`config.mk`:
```
export PLATFORM = asap7
export DESIGN_NAME = jts16_snd_rx
export DESIGN_NICKNAME = d
export VERILOG_FILES = /design/src/rtl/jts16_snd_pkg.sv /design/src/rtl/jts16_snd_fifo.sv /design/src/rtl/jts16_snd_rx.sv
export SDC_FILE = /design/constraint.sdc
export NUM_CORES = 1
export LEC_CHECK = 0
export BUFFER_PORTS_ARGS = -buffer_cell BUFx2_ASAP7_75t_R
export CAP_MARGIN = 5
export CORE_AREA = 1 1 5.1 5.3
export CORNER = WC
export CTS_BUF_LIST = BUFx8_ASAP7_75t_R
export DETAILED_ROUTE_END_ITERATION = 12
export DIE_AREA = 0 0 6.1 6.3
export PLACE_DENSITY = 0.86
export SLEW_MARGIN = 10
export SYNTH_ARGS = -nofsm -noshare
export SYNTH_HDL_FRONTEND = slang
export SYNTH_SLANG_ARGS = --single-unit
```
`constraint.sdc`:
```
# times in ps, capacitances in fF
create_clock -name clk -period 310 [get_ports clk]
set_input_delay 15.5 -clock clk [delete_from_list [all_inputs] [get_ports clk]]
set_output_delay 15.5 -clock clk [all_outputs]
set_load 1 [all_outputs]
```
`src/rtl/jts16_snd_pkg.sv`:
```
// ---------------------------------------------------------------------------
// jts16_snd_pkg
// Shared constants for the sound-latch receiver (jts16_snd_rx) and its
// optional FIFO store (jts16_snd_fifo).
//   DEFAULT_DEPTH : buffered entries when the FIFO build is selected
//   IDLE_DOUT     : value shown on dout after reset, before any byte is read
//   LEVEL_W       : width of the pending-byte count presented on level
// ---------------------------------------------------------------------------
package jts16_snd_pkg;

  localparam int         DEFAULT_DEPTH = 4;
  localparam logic [7:0] IDLE_DOUT     = 8'hFF;
  localparam int         LEVEL_W       = 3;

endpackage

```
`src/rtl/jts16_snd_fifo.sv`:
```
// ---------------------------------------------------------------------------
// jts16_snd_fifo
// Circular byte store for the sound latch. Only compiled when the
// JTS16_SNDLATCH_FIFO_EN macro is defined; the single-entry build of
// jts16_snd_rx does not use it.
// Ports:
//   clk_i, rst_i  : clock and synchronous active-high reset
//   push_i, din_i : write request and data (ignored when full unless popping)
//   pop_i         : read request (ignored when empty)
//   head_o        : oldest stored byte
//   full_o        : count equals DEPTH
//   empty_o       : count equals zero
//   count_o       : number of stored bytes
// ---------------------------------------------------------------------------
`ifdef JTS16_SNDLATCH_FIFO_EN
module jts16_snd_fifo
  import jts16_snd_pkg::*;
#(
  parameter int DEPTH = DEFAULT_DEPTH
) (
  input  logic                   clk_i,
  input  logic                   rst_i,
  input  logic                   push_i,
  input  logic                   pop_i,
  input  logic [7:0]             din_i,
  output logic [7:0]             head_o,
  output logic                   full_o,
  output logic                   empty_o,
  output logic [$clog2(DEPTH):0] count_o
);

  localparam int             AW       = $clog2(DEPTH);
  localparam logic [AW-1:0]  PTR_ONE  = AW'(1);
  localparam logic [AW:0]    CNT_ONE  = (AW + 1)'(1);
  localparam logic [AW:0]    FULL_CNT = (AW + 1)'(DEPTH);

  logic [7:0]    mem_q [DEPTH];
  logic [AW-1:0] wptr_q, wptr_d;
  logic [AW-1:0] rptr_q, rptr_d;
  logic [AW:0]   count_q, count_d;
  logic          do_push, do_pop;

  // A pop frees the head slot in the same cycle, so a push into a full store
  // is still accepted when it coincides with a pop.
  assign do_pop  = pop_i & (count_q != '0);
  assign do_push = push_i & ((count_q != FULL_CNT) | do_pop);

  // Pointers are AW bits wide, so natural overflow wraps them modulo DEPTH.
  always_comb begin
    wptr_d  = wptr_q;
    rptr_d  = rptr_q;
    count_d = count_q;
    if (do_push) wptr_d = wptr_q + PTR_ONE;
    if (do_pop)  rptr_d = rptr_q + PTR_ONE;
    case ({do_push, do_pop})
      2'b10:   count_d = count_q + CNT_ONE;
      2'b01:   count_d = count_q - CNT_ONE;
      default: count_d = count_q;
    endcase
  end

  always_ff @(posedge clk_i) begin
    if (rst_i) begin
      wptr_q  <= '0;
      rptr_q  <= '0;
      count_q <= '0;
    end else begin
      wptr_q  <= wptr_d;
      rptr_q  <= rptr_d;
      count_q <= count_d;
    end
  end

  // Storage needs no reset: an entry is only visible once it has been pushed.
  always_ff @(posedge clk_i) begin
    if (do_push) mem_q[wptr_q] <= din_i;
  end

  assign head_o  = mem_q[rptr_q];
  assign full_o  = (count_q == FULL_CNT);
  assign empty_o = (count_q == '0);
  assign count_o = count_q;

endmodule
`endif

```
`src/rtl/jts16_snd_rx.sv`:
```
// ---------------------------------------------------------------------------
// jts16_snd_rx
// Sound-CPU side of the main-to-sound command latch. A falling edge on the
// main CPU's snd_irqn captures snd_latch; the sound CPU reads it with rd and
// is interrupted through nmi_n while anything is pending.
// Build option: define JTS16_SNDLATCH_FIFO_EN for a DEPTH-entry FIFO that
// drops bytes on overrun; otherwise a single entry that is overwritten.
// Ports:
//   clk, rst   : clock and synchronous active-high reset
//   snd_latch  : command byte from the main CPU
//   snd_irqn   : main-CPU request, active low, falling edge captures
//   snd_ack    : high when nothing is pending
//   rd         : sound-CPU read strobe, one clk wide
//   dout       : oldest unread byte (last consumed byte when empty)
//   nmi_n      : sound-CPU NMI request, active low while bytes are pending
//   ovf        : sticky overrun flag, cleared only by reset
//   level      : number of pending bytes
// ---------------------------------------------------------------------------
module jts16_snd_rx
  import jts16_snd_pkg::*;
#(
  parameter int DEPTH = DEFAULT_DEPTH
) (
  input  logic               clk,
  input  logic               rst,
  input  logic [7:0]         snd_latch,
  input  logic               snd_irqn,
  output logic               snd_ack,
  input  logic               rd,
  output logic [7:0]         dout,
  output logic               nmi_n,
  output logic               ovf,
  output logic [LEVEL_W-1:0] level
);

  if (DEPTH < 2 || (DEPTH & (DEPTH - 1)) != 0) begin : g_depth_check
    $error("jts16_snd_rx: DEPTH must be a power of two and at least 2");
  end

  logic irqn_q;
  logic ovf_q, ovf_d;
  logic capture;
  logic overrun;

  // irqn_q resets high so a request already low when reset drops is still
  // seen as a fresh falling edge in the first cycle after reset.
  assign capture = irqn_q & ~snd_irqn;
  assign ovf_d   = ovf_q | overrun;

  always_ff @(posedge clk) begin
    if (rst) begin
      irqn_q <= 1'b1;
      ovf_q  <= 1'b0;
    end else begin
      irqn_q <= snd_irqn;
      ovf_q  <= ovf_d;
    end
  end

`ifdef JTS16_SNDLATCH_FIFO_EN
  localparam int CW = $clog2(DEPTH) + 1;

  logic          fifo_full, fifo_empty;
  logic          pop;
  logic [7:0]    head;
  logic [CW-1:0] count;
  logic [7:0]    last_q, last_d;

  // A read against a full FIFO frees a slot first, so only a capture with no
  // read counts as an overrun; the new byte is then dropped by the FIFO.
  assign pop     = rd & ~fifo_empty;
  assign overrun = capture & fifo_full & ~rd;
  assign last_d  = pop ? head : last_q;

  jts16_snd_fifo #(
    .DEPTH (DEPTH)
  ) u_fifo (
    .clk_i   (clk),
    .rst_i   (rst),
    .push_i  (capture),
    .pop_i   (pop),
    .din_i   (snd_latch),
    .head_o  (head),
    .full_o  (fifo_full),
    .empty_o (fifo_empty),
    .count_o (count)
  );

  // When empty, dout keeps showing the byte the sound CPU read last.
  always_ff @(posedge clk) begin
    if (rst) last_q <= IDLE_DOUT;
    else     last_q <= last_d;
  end

  assign dout  = fifo_empty ? last_q : head;
  assign level = LEVEL_W'(count);
`else
  logic [7:0] data_q, data_d;
  logic       full_q, full_d;

  // The read is applied before the capture, so a capture in the same cycle
  // as a read always leaves exactly one byte pending.
  always_comb begin
    data_d = data_q;
    full_d = full_q;
    if (rd) full_d = 1'b0;
    if (capture) begin
      data_d = snd_latch;
      full_d = 1'b1;
    end
  end

  assign overrun = capture & full_q & ~rd;

  // data_q is never cleared by a read, so it doubles as the last-read byte.
  always_ff @(posedge clk) begin
    if (rst) begin
      data_q <= IDLE_DOUT;
      full_q <= 1'b0;
    end else begin
      data_q <= data_d;
      full_q <= full_d;
    end
  end

  assign dout  = data_q;
  assign level = LEVEL_W'(full_q);
`endif

  assign nmi_n   = (level == '0);
  assign snd_ack = (level == '0);
  assign ovf     = ovf_q;

endmodule

```
* Word level (Yosys, flattened, before mapping)
Cells that the tools add are included.
** Cells by class
- Muxes and demuxes :: 2
- Bitwise gates (word level) :: 6
- Reduce and logical (&&, ||, !) cells :: 2
** Operators with widths (number)
- 1-bit AND :: 3
- 3-bit logical NOT :: 1
- 1-bit 2-to-1 mux :: 2
- 1-bit inverter :: 2
- 2-bit nonzero test :: 1
- 1-bit OR :: 1
** Word-level totals
- Register bits after elaboration :: 11
- Input port bits :: 12
- Logic and storage cells :: 14

* Logic depth before layout (Yosys ltp)
Gate-level depths: netlist of the first run.
- Depth after elaboration :: 5
- Gate-level depth with buffers :: 4
- Depth with buffers taken out :: 2

* Worst setup path after synthesis of the first run
Ideal clock, no wire load.
- Kind :: flip-flop to flip-flop
- Start point :: register irqn_q
- End point :: register ovf_q (netlist: ovf)
- Library setup time :: 29.9 ps
- Data arrival time :: 216.0 ps
- Required time :: 280.1 ps
- Slack :: 64.1 ps
- Cell stages (with the launch flop) :: 5
- Path buffers :: 2
- Clock period less this slack :: 245.9 ps
- Path through :: DFFHQNx1 BUFx6f BUFx12f OR4x1 AOI21x1
** Between the ends
- Cells in the longest elaborated chain, start to end :: 4
** RTL lines
- from (decl) :: RTL line jts16_snd_rx.sv:40 : logic irqn_q;
- from (signal assigned) :: RTL line jts16_snd_rx.sv:55 : irqn_q <= snd_irqn;
- 1-bit AND :: RTL line jts16_snd_rx.sv:47 : assign capture = irqn_q & ~snd_irqn;
- 1-bit AND (2 in series) :: RTL line jts16_snd_rx.sv:113 : assign overrun = capture & full_q & ~rd;
- 1-bit OR :: RTL line jts16_snd_rx.sv:48 : assign ovf_d = ovf_q | overrun;
- to (signal assigned) :: RTL line jts16_snd_rx.sv:56 : ovf_q <= ovf_d;
- to (decl) :: RTL line jts16_snd_rx.sv:41 : logic ovf_q, ovf_d;
Every way passes these cells.
A chain may end at the register's enable or synchronous reset.

* Worst setup path in the final report of the first run
Same ends and word-level chain as after synthesis.

==> results of run 1 <==
==> flip-flops by register name (all words and copies together), names as in the netlist <==
name    count
dout        8
full_q      1
ovf         1
irqn_q      1
==> repair_timing <==
action / CTS / global route
endpoints found under the hold margin: 2 / 0
hold buffers: 2 / 0
resized for setup: 0 / 0
==> cell usage after synthesis, drive strengths merged <==
cell    count
TIELO       1
BUF         9
OR3         8
OA22        1
AOI21       1
NOR2        1
AO21        8
INV        10
OR2         1
OAI21       8
OR4         1
DFFHQN     11
==> metal layers <==
layer | routed length (um) | vias up | part of all wire [%] | global-route usage [%]
M2 | 35 | 252 | 28 | 7.091
M7 | 0 | - | 0 | 0
M6 | 0 | 0 | 0 | 0
M3 | 54 | 35 | 44 | 7.160
M5 | 20 | 0 | 16 | 5.658
M4 | 14 | 24 | 11 | 3.211
M1 | - | 232 | - | -
==> power by group through the flow <==
stage               sequential, uW  combinational (uW)  clock [uW]
floorplan                     37.5                9.34           0
global placement              37.6                11.5           0
detailed placement            37.7                11.6           0
CTS                           36.8                12.0        37.5
global route                  36.9                12.6        39.0
finish                        36.8                11.8        37.2
==> worst register-to-register path, stage by stage (launching register included) <==
cell and delay [ps]:
DFFHQNx1 78, BUFx2 52, OR4x1 62, AOI21x1 19
==> final timing paths <==
check             depth (start not counted)  startpoint      to
hold / removal                            4          rd  full_q
setup / recovery                          3      irqn_q     ovf
hold reg to reg                           1         ovf     ovf
setup reg to reg                          3      irqn_q     ovf
==> stage by stage <==
step	power (uW)	instances	setup slack, ps	hold WS [ps]	utilization (%)
after floorplan	46.88	61	64.10	31.66	-
after global placement	49.08	107	77.30	57.94	56.71
after detailed placement	49.27	107	73.43	58.16	56.71
after CTS	86.29	113	77.32	16.05	61.07
after global routing	88.44	113	71.05	17.19	61.07
final	85.84	113	77.44	16.52	61.07
==> layout make-up <==
class,instances,area (um2)
multi-input combinational,29,2.872
fill,104,6.386
inverter,10,0.4374
clock buffer,3,0.5249
sequential,11,3.208
timing repair buffer,27,1.968
clock inverter,1,0.04374
tap,30,0.8748
tie,2,0.08748
==> kinds of logic after synthesis <==
| kind of cell | share of synthesized area [%] |
|---|---|
| flops | 42.39 |
| buf+inv | 19.08 |
| other cells | 0.5780 |
| simple gates | 12.91 |
| compound gates | 25.05 |
==> key figures, run 1 <==
Critical path
  • R2R Setup Slk: 77 ps
  • CP bufs+invs: 1
  • Worst-path fanout max: 8
  • Crit path launch type: flop
  • Crit. End Element: flop
  • Class of the most critical setup path: flop to flop
  • CP top delay family: flip-flops
  • Data arrival, critical path: 271 ps
  • Cell Chain, Critical Path: BUFx2, OR4x1, AOI21x1
  • Max incr delay on CP: 78 ps
  • Crit path max-delay cell type: DFFHQNx1
  • Req. time, crit path: 349 ps

Clock network
  • Clock sinks: 11
  • Number of CTS-inserted buffers: 3
  • CTS HTree Levels: 1
  • Clock buffer depth: 2
  • CTS root buffer: BUFx8
  • Later-pin clock latency in the skew report: slightly below 60 ps
  • # Post-CTS Setup Buffers: 0
  • Register clock-pin slew on the reported worst setup and hold paths: 17 ps
  • TritonCTS clock tree: built

Finish
  • Commonest non-fill, non-tap cell in the layout: BUFx2
  • Final design instance area without fill: 10.02 um2
  • Share of cells above drive strength 1: a little under 40%
  • Most frequent cells in the layout: BUFx2, INVx1, DFFHQNx1
  • Layout Nets: 96
  • Antenna diodes: 0
  • Synth-to-Final Area Change: 32.37%

Power
  • Gate power share: 13.8%
  • Cell Int Power: approximately 68 uW
  • Power density cells: 8569 nW/um2
  • Max VDD drop: ~2700 uV
  • Leakage power: 0.1089 uW
  • Flop pwr share: 42.8%
  • Sw frac: 20.96%
  • Clock power frac: 43.4%
  • NetSw: 17.99 uW

Placement
  • RePlAce Congestion: about 0.47
  • Hpwl dp: 99.40 um
  • IO buf count: 23
  • DP Area: 9.302 um2

Yosys
  • Cell taking the most area after synthesis: DFFHQNx1
  • Yosys warns: 1
  • Mean Syn Cell Area: 0.1261 um2
  • Yosys cell types: 15
  • Top-area cell type share of the netlist area: 42.39%
  • Synthesized flop and latch total: 11
  • Sequential share of the synthesized area: between 40% and 50%
  • Netlist Area Pre-Place: 7.567 um2
  • Syn Inst Count: 60
  • Area contributors post-synth: DFFHQNx1, OAI21x1, AO21x1

Timing
  • Final worst-path cycle share: 75.02%
  • Endpoints failing setup: 0
  • Max Slew Vio Count: 0
  • Fin Clk Skew: 1.317 ps
  • Slew of the pin with the lowest slew margin: 113.0 ps
  • Max Clock Freq: 4300 MHz
  • Fin Setup TNS: 0 ps
  • RSZ-0062 raised after global routing: false
  • Slew HR: 64.68%
  • Final hold vios: 0
  • Min cycle time layout: 232.6 ps

Route
  • DRC: 0
  • Routed Antenna Nets: 0
  • Final WL: 124 um
  • WL per Instance: 1.097 um
  • Vias: about 540
  • Router iterations before antenna repair: 2
  • Initial DRC count: 2
  • Vias per cell: 4.805

Global routing
  • Gr usage total: approximately 4.6%
  • GRT overflow: 0
  • Vias in the first global route: 569
  • Global-route wire length before repair: 209 um
  • Largest net degree at the start of global routing: 20

Flow run
  • Max Cap Violations: 0

Floorplan
  • Initial cell density of the core: 46.13%
  • Area of the core: approximately 16 um2
  • Die X-Extent: 6.100 um
  • Die height: 6.300 um
  • Die area: 38.43 um2
  • # rows: 15
  • # IOs: 26

Outcome
  • Outcome: finished, final reports clean

Min path
  • Worst Hold Class: input pin to flop
(Power assumes the default switching activity.)
==> run 2, diff against run 1 <==
--- a/config.mk
+++ b/config.mk
@@ -7,11 +7,11 @@
 export LEC_CHECK = 0
 export BUFFER_PORTS_ARGS = -buffer_cell BUFx2_ASAP7_75t_R
 export CAP_MARGIN = 5
-export CORE_AREA = 1 1 5.1 5.3
+export CORE_MARGIN = 1
+export CORE_UTILIZATION = 44
 export CORNER = WC
 export CTS_BUF_LIST = BUFx8_ASAP7_75t_R
 export DETAILED_ROUTE_END_ITERATION = 12
-export DIE_AREA = 0 0 6.1 6.3
 export PLACE_DENSITY = 0.86
 export SLEW_MARGIN = 10
 export SYNTH_ARGS = -nofsm -noshare
==> constraint.sdc (replaced) <==
# times in ps, capacitances in fF
create_clock -name clk -period 190 [get_ports clk]
set_input_delay 9.5 -clock clk [delete_from_list [all_inputs] [get_ports clk]]
set_output_delay 9.5 -clock clk [all_outputs]
set_load 1 [all_outputs]
==> key figures, run 2 (synthesis gave the netlist of run 1 again) <==
Clock network
  • Later-pin clock latency in the skew report: 59 ps (was 60 ps)
  • CTS HTree Levels: 1 (unchanged)
  • CTS root buffer: BUFx8 (unchanged)
  • Number of CTS-inserted buffers: 3 (unchanged)
  • Register clock-pin slew on the reported worst setup and hold paths: 17 ps (about the same)
  • Clock buffer depth: 2 (unchanged)
  • Clock sinks: 11 (unchanged)
  • TritonCTS clock tree: built (unchanged)

Finish
  • Non-Filler Instances: 126 (was 113)
  • Final core occ: 68.07% (was 61.07%)
  • Layout Nets: 109 (was 96)
  • Antenna diodes: 0 (unchanged)
  • Most frequent cells in the layout: BUFx2, BUFx3, DFFHQNx1 (was BUFx2, INVx1, DFFHQNx1)
  • Synth-to-Final Area Change: 49.52% (was 32.37%)
  • Commonest non-fill, non-tap cell in the layout: BUFx2 (unchanged)
  • Share of cells above drive strength 1: 47.92% (was 38.55%)
  • Final design instance area without fill: 11.31 um2 (was 10.02 um2)
  • Max reg flops: 8 (unchanged)

Critical path
  • Worst-path fanout max: 7 (was 8)
  • Class of the most critical setup path: flop to flop (unchanged)
  • Crit path launch type: flop (unchanged)
  • FF-to-FF Start: irqn_q (unchanged)
  • Req. time, crit path: 245 ps (was 349 ps)
  • Max incr delay on CP: 93 ps (was 78 ps)
  • R2R Setup Slk: -37 ps (was 77 ps)
  • CP top delay family: flip-flops (unchanged)
  • CP bufs+invs: 1 (unchanged)
  • Data arrival, critical path: 282 ps (was 271 ps)
  • Cell Chain, Critical Path: BUFx3, OR3x1, AO21x1 (was BUFx2, OR4x1, AOI21x1)
  • Endpoint of the worst-slack reg-to-reg timing path: dout[7] (was ovf)
  • Crit. End Element: flop (unchanged)
  • Crit path max-delay cell type: DFFHQNx1 (unchanged)
  • Reg2reg path depth: 3 (unchanged)

Min path
  • Hold Path Origin: rd (unchanged)
  • Worst Hold End: full_q (unchanged)
  • Worst Hold Class: input pin to flop (unchanged)
  • Worst Hold Depth: 4 (unchanged)

Timing
  • Final worst setup slack: -37.07 ps (was 77.44 ps)
  • Min cycle time layout: 227.1 ps (was 232.6 ps)
  • Max Clock Freq: 4404 MHz (was 4300 MHz)
  • Final worst-path cycle share: 119.5% (was 75.02%)
  • Endpoints failing setup: 22 (was 0)
  • Final hold vios: 0 (unchanged)
  • Max Slew Vio Count: 0 (unchanged)
  • Slew HR: 72.77% (was 64.68%)
  • RSZ-0062 raised after global routing: true (was false)
  • Slew of the pin with the lowest slew margin: 87.15 ps (was 113.0 ps)
  • Fin Clk Skew: 0.8103 ps (was 1.317 ps)

Route
  • Vias: 623 (was 543)
  • WL per Instance: 1.159 um (was 1.097 um)
  • Vias per cell: 4.944 (was 4.805)
  • M4 WL: 14 um (unchanged)
  • Final WL: 146 um (was 124 um)
  • Router iterations before antenna repair: 2 (unchanged)
  • WL M2: 43 um (was 35 um)
  • Initial DRC count: 6 (was 2)
  • WL M3: 75 um (was 54 um)
  • DRC: 0 (unchanged)
  • Routed Antenna Nets: 0 (unchanged)

Flow run
  • Max Cap Violations: 0 (unchanged)

Placement
  • Placed insts: 110 (was 107)
  • RePlAce Congestion: 0.4881 (was 0.4669)
  • DP Area: 9.564 um2 (was 9.302 um2)
  • Hpwl dp: 101 um (was 99.40 um)
  • IO buf count: 23 (unchanged)

Floorplan
  • # rows: 15 (unchanged)
  • Area of the core: 16.62 um2 (was 16.40 um2)
  • Die X-Extent: 6.147 um (was 6.100 um)
  • Initial cell density of the core: 45.53% (was 46.13%)
  • Die height: 6.147 um (was 6.300 um)
  • # IOs: 26 (unchanged)
  • Die area: 37.79 um2 (was 38.43 um2)

Global routing
  • Global-route wire length before repair: 241 um (was 209 um)
  • GRT overflow: 0 (unchanged)
  • Vias in the first global route: 663 (was 569)
  • Largest net degree at the start of global routing: 17 (was 20)
  • Gr usage total: 5.199% (was 4.562%)

Power
  • Power density cells: 12990 nW/um2 (was 8569 nW/um2)
  • Leakage power: 0.1417 uW (was 0.1089 uW)
  • Pwr Total: 147.0 uW (was 85.84 uW)
  • Max VDD drop: 4147 uV (was 2663 uV)

Outcome
  • Outcome: finished, violations left (was finished, final reports clean)
  • Failing checks: setup timing
run 2: worst max path at each step:
stage | from | to | slack, ps | cells past startpoint
after detailed placement | irqn_q | dout[0] | -31 | 3
after global placement | irqn_q | dout[0] | -29 | 3
final | irqn_q | dout[7] | -37 | 3
after CTS | full_q | level[0] | -30 | 3
after global routing | full_q | level[0] | -43 | 3
after floorplan | irqn_q | ovf | -56 | 4
run 2: worst min-delay path, cell delays in order:
cell and delay, ps:
BUFx2 19, BUFx2 25, OA22x2 25, NOR2x1 11
run 2: through the flow:
step                      setup TNS, ps  setup slack (ps)  hold slack, ps
after global placement           -232.4            -29.05           51.56
after floorplan                  -281.4            -55.87           25.66
after global routing             -561.1            -42.61           12.48
after CTS                        -390.4            -30.08           9.786
after detailed placement         -247.1            -31.21           51.79
final                            -433.1            -37.07           10.34
run 2: per-layer routing:
| layer | track usage [%] | part of all wire [%] | vias to the layer above |
|---|---|---|---|
| M5 | 3.398 | 8.2 | 0 |
| M1 | - | - | 258 |
| M6 | 0 | 0 | 0 |
| M3 | 9.723 | 51 | 44 |
| M2 | 9.305 | 29 | 304 |
| M4 | 3.428 | 9.6 | 17 |
| M7 | 0 | 0 | - |
run 2: cell type report:
class,count,area [um2]
Fill cell,98,5.307
Timing Repair Buffer,40,3.251
Sequential cell,11,3.208
Multi-Input combinational cell,29,2.872
Tap cell,30,0.8748
Clock buffer,3,0.5249
Inverter,10,0.4520
Tie cell,2,0.08748
Clock inverter,1,0.04374
run 2: timing repair:
action | CTS | global route
hold buffers | 2 | 0
gates cloned | 0 | 0
setup endpoints to repair | 22 | 22
pin swaps | 3 | 2
resized for setup | 13 | 3
endpoints found under the hold margin | 2 | 0
setup buffers | 10 | 0
run 2: power breakdown:
group / internal [uW] / switching (uW)
clock: 42.6 / 18.9
sequential: 57.6 / 1.62
combinational: 15.1 / 11.2
total: 115 / 31.6
==> run 3, diff against run 2 <==
--- a/config.mk
+++ b/config.mk
@@ -7,11 +7,11 @@
 export LEC_CHECK = 0
 export BUFFER_PORTS_ARGS = -buffer_cell BUFx2_ASAP7_75t_R
 export CAP_MARGIN = 5
-export CORE_MARGIN = 1
-export CORE_UTILIZATION = 44
+export CORE_AREA = 1 1 5.1 5.3
 export CORNER = WC
 export CTS_BUF_LIST = BUFx8_ASAP7_75t_R
 export DETAILED_ROUTE_END_ITERATION = 12
+export DIE_AREA = 0 0 6.1 6.3
 export PLACE_DENSITY = 0.86
 export SLEW_MARGIN = 10
 export SYNTH_ARGS = -nofsm -noshare
==> constraint.sdc (replaced) <==
# times in ps, capacitances in fF
create_clock -name clk -period 280 [get_ports clk]
set_input_delay 14 -clock clk [delete_from_list [all_inputs] [get_ports clk]]
set_output_delay 14 -clock clk [all_outputs]
set_load 1 [all_outputs]
==> key figures, run 3 (synthesis gave the netlist of run 1 again) <==
Clock network
  • CTS root buffer: BUFx8 (unchanged)
  • TritonCTS clock tree: built (unchanged)
  • CTS HTree Levels: 1 (unchanged)
  • Post-CTS resize count: 0 (was 13)
  • Number of CTS-inserted buffers: 3 (unchanged)
  • Clock buffer depth: 2 (unchanged)
  • Register clock-pin slew on the reported worst setup and hold paths: 17 ps (about the same)
  • Later-pin clock latency in the skew report: 60 ps (was 59 ps)
  • Clock sinks: 11 (unchanged)

Power
  • Max VDD drop: 3004 uV (was 4147 uV)
  • NetSw: 20.16 uW (was 31.64 uW)
  • Sw frac: 21.12% (was 21.52%)
  • Power density cells: 9458 nW/um2 (was 12990 nW/um2)
  • Cell Int Power: 75.16 uW (was 115.2 uW)
  • Clock power frac: 43.4% (was 41.8%)
  • Leakage power: 0.1103 uW (was 0.1417 uW)
  • Flop pwr share: 42.7% (was 40.3%)
  • Gate power share: 13.9% (was 17.9%)

Critical path
  • Crit path launch type: flop (unchanged)
  • Worst-path fanout max: 7 (unchanged)
  • Crit. End Element: flop (unchanged)
  • Data arrival, critical path: 287 ps (was 282 ps)
  • Class of the most critical setup path: flop to flop (unchanged)
  • CP bufs+invs: 2 (was 1)
  • Crit path depth: 4 (was 3)
  • CP top delay family: flip-flops (unchanged)
  • Crit path max-delay cell type: DFFHQNx1 (unchanged)
  • Cell Chain, Critical Path: BUFx2, OA22x2, NOR2x1, BUFx2 (was BUFx3, OR3x1, AO21x1)
  • Most frequent CP cell: BUFx2
  • Max incr delay on CP: 83 ps (was 93 ps)
  • Req. time, crit path: 324 ps (was 245 ps)
  • Reg2reg path depth: 4 (was 3)

Timing
  • Endpoints failing setup: 0 (was 22)
  • Final worst-path cycle share: 86.45% (was 119.5%)
  • Slew of the pin with the lowest slew margin: 114.0 ps (was 87.15 ps)
  • Fin Clk Skew: 1.672 ps (was 0.8103 ps)
  • Min cycle time layout: 242.1 ps (was 227.1 ps)
  • Max Slew Vio Count: 0 (unchanged)
  • Final hold vios: 0 (unchanged)
  • RSZ-0062 raised after global routing: false (was true)
  • Fin Setup TNS: 0 ps (was -433.1 ps)
  • Final worst setup slack: 37.94 ps (was -37.07 ps)
  • Slew HR: 64.38% (was 72.77%)
  • Max Clock Freq: 4131 MHz (was 4404 MHz)

Floorplan
  • Initial cell density of the core: 46.13% (was 45.53%)
  • Die X-Extent: 6.100 um (was 6.147 um)
  • Die height: 6.300 um (was 6.147 um)
  • Area of the core: 16.40 um2 (was 16.62 um2)
  • # rows: 15 (unchanged)
  • # IOs: 26 (unchanged)
  • Die area: 38.43 um2 (was 37.79 um2)

Placement
  • Hpwl dp: 98.90 um (was 101 um)
  • DP Area: 9.302 um2 (was 9.564 um2)
  • IO buf count: 23 (unchanged)
  • RePlAce Congestion: 0.4686 (was 0.4881)
  • DP Worst Slack: 49.04 ps (was -31.21 ps)

Outcome
  • Outcome: finished, final reports clean (was finished, violations left)

Finish
  • Share of cells above drive strength 1: 39.29% (was 47.92%)
  • Fill cells: 98 (unchanged)
  • Max reg flops: 8 (unchanged)
  • Antenna diodes: 0 (unchanged)
  • Layout Nets: 97 (was 109)
  • Synth-to-Final Area Change: 33.33% (was 49.52%)
  • Final design instance area without fill: 10.09 um2 (was 11.31 um2)
  • Commonest non-fill, non-tap cell in the layout: BUFx2 (unchanged)
  • Most frequent cells in the layout: BUFx2, INVx1, DFFHQNx1 (was BUFx2, BUFx3, DFFHQNx1)

Global routing
  • Vias in the first global route: 574 (was 663)
  • GRT overflow: 0 (unchanged)
  • Global-route wire length before repair: 217 um (was 241 um)
  • Gr usage total: 4.487% (was 5.199%)
  • Largest net degree at the start of global routing: 20 (was 17)

Route
  • Router iterations before antenna repair: 2 (unchanged)
  • DRC: 0 (unchanged)
  • Final WL: 122 um (was 146 um)
  • Vias: 552 (was 623)
  • Routed Antenna Nets: 0 (unchanged)
  • Initial DRC count: 9 (was 6)
  • Vias per cell: 4.842 (was 4.944)
  • WL per Instance: 1.070 um (was 1.159 um)

Min path
  • Worst Hold Class: input pin to flop (unchanged)
  • Worst Hold Depth: 4 (unchanged)

Flow run
  • Max Cap Violations: 0 (unchanged)
run 3: cell types whose count changed in the layout (fill, tap and decap cells not counted):
cell	delta
BUFx3	-13
INVx1	+1
BUFx2	+3
BUFx6f	-2
INVx2	-1
run 3: layout make-up:
type	count	area, um2	share of cell area [%]
sequential	11	3.208	31.79
multi-input combinational	29	2.872	28.47
timing repair buffer	28	2.041	20.23
tap	30	0.8748	8.670
clock buffer	3	0.5249	5.202
inverter	10	0.4374	4.335
tie	2	0.08748	0.8670
clock inverter	1	0.04374	0.4335
run 3: path summary, 6_finish.rpt:
kind	slack (ps)	from	endpoint
worst max register to register	38	irqn_q	full_q
worst min register to register	82	ovf	ovf
worst min-delay path	18	rd	ovf
worst max-delay path	38	irqn_q	full_q
run 3: power by group through the flow:
stage / clock (uW) / combinational (uW) / sequential [uW]
2_1_floorplan: 0 / 10.3 / 41.6
5_1_grt: 42.8 / 14.2 / 40.9
6_report: 41.4 / 13.3 / 40.7
3_3_place_gp: 0 / 12.6 / 41.7
3_5_place_dp: 0 / 12.8 / 41.7
4_1_cts: 41.7 / 13.4 / 40.8
run 3: per-stage QoR:
step | hold WS, ps | utilization, % | power [uW] | std cells
3_3_place_gp | 55.69 | 56.71 | 54.34 | 107
4_1_cts | 18.46 | 61.51 | 95.89 | 114
5_1_grt | 20.26 | 61.51 | 97.86 | 114
6_report | 17.51 | 61.51 | 95.42 | 114
3_5_place_dp | 55.91 | 56.71 | 54.51 | 107
2_1_floorplan | 30.16 | - | 51.89 | 61
run 3: worst reg2reg max path: cells and delay by family, from the launching register on:
kind                   cells  stage delay, ps
AO/OA/AOI/OAI              1              48
buffers and inverters      2              81
flip-flops                 1              83
AND/OR/NAND/NOR            1              15
run 3: per-layer routing:
metal | track usage, % | part of all wire [%] | wire length [um]
M2 | 8.136 | 29 | 35
M3 | 7.648 | 47 | 57
M4 | 3.211 | 15 | 18
M5 | 3.482 | 9.0 | 11
M6 | 0 | 0 | 0
M7 | 0 | 0 | 0
run 3: what timing repair did:
action	4_1_cts	5_1_grt
hold endpoints to repair	2	0
setup buffers	0	0
hold buffers	3	0
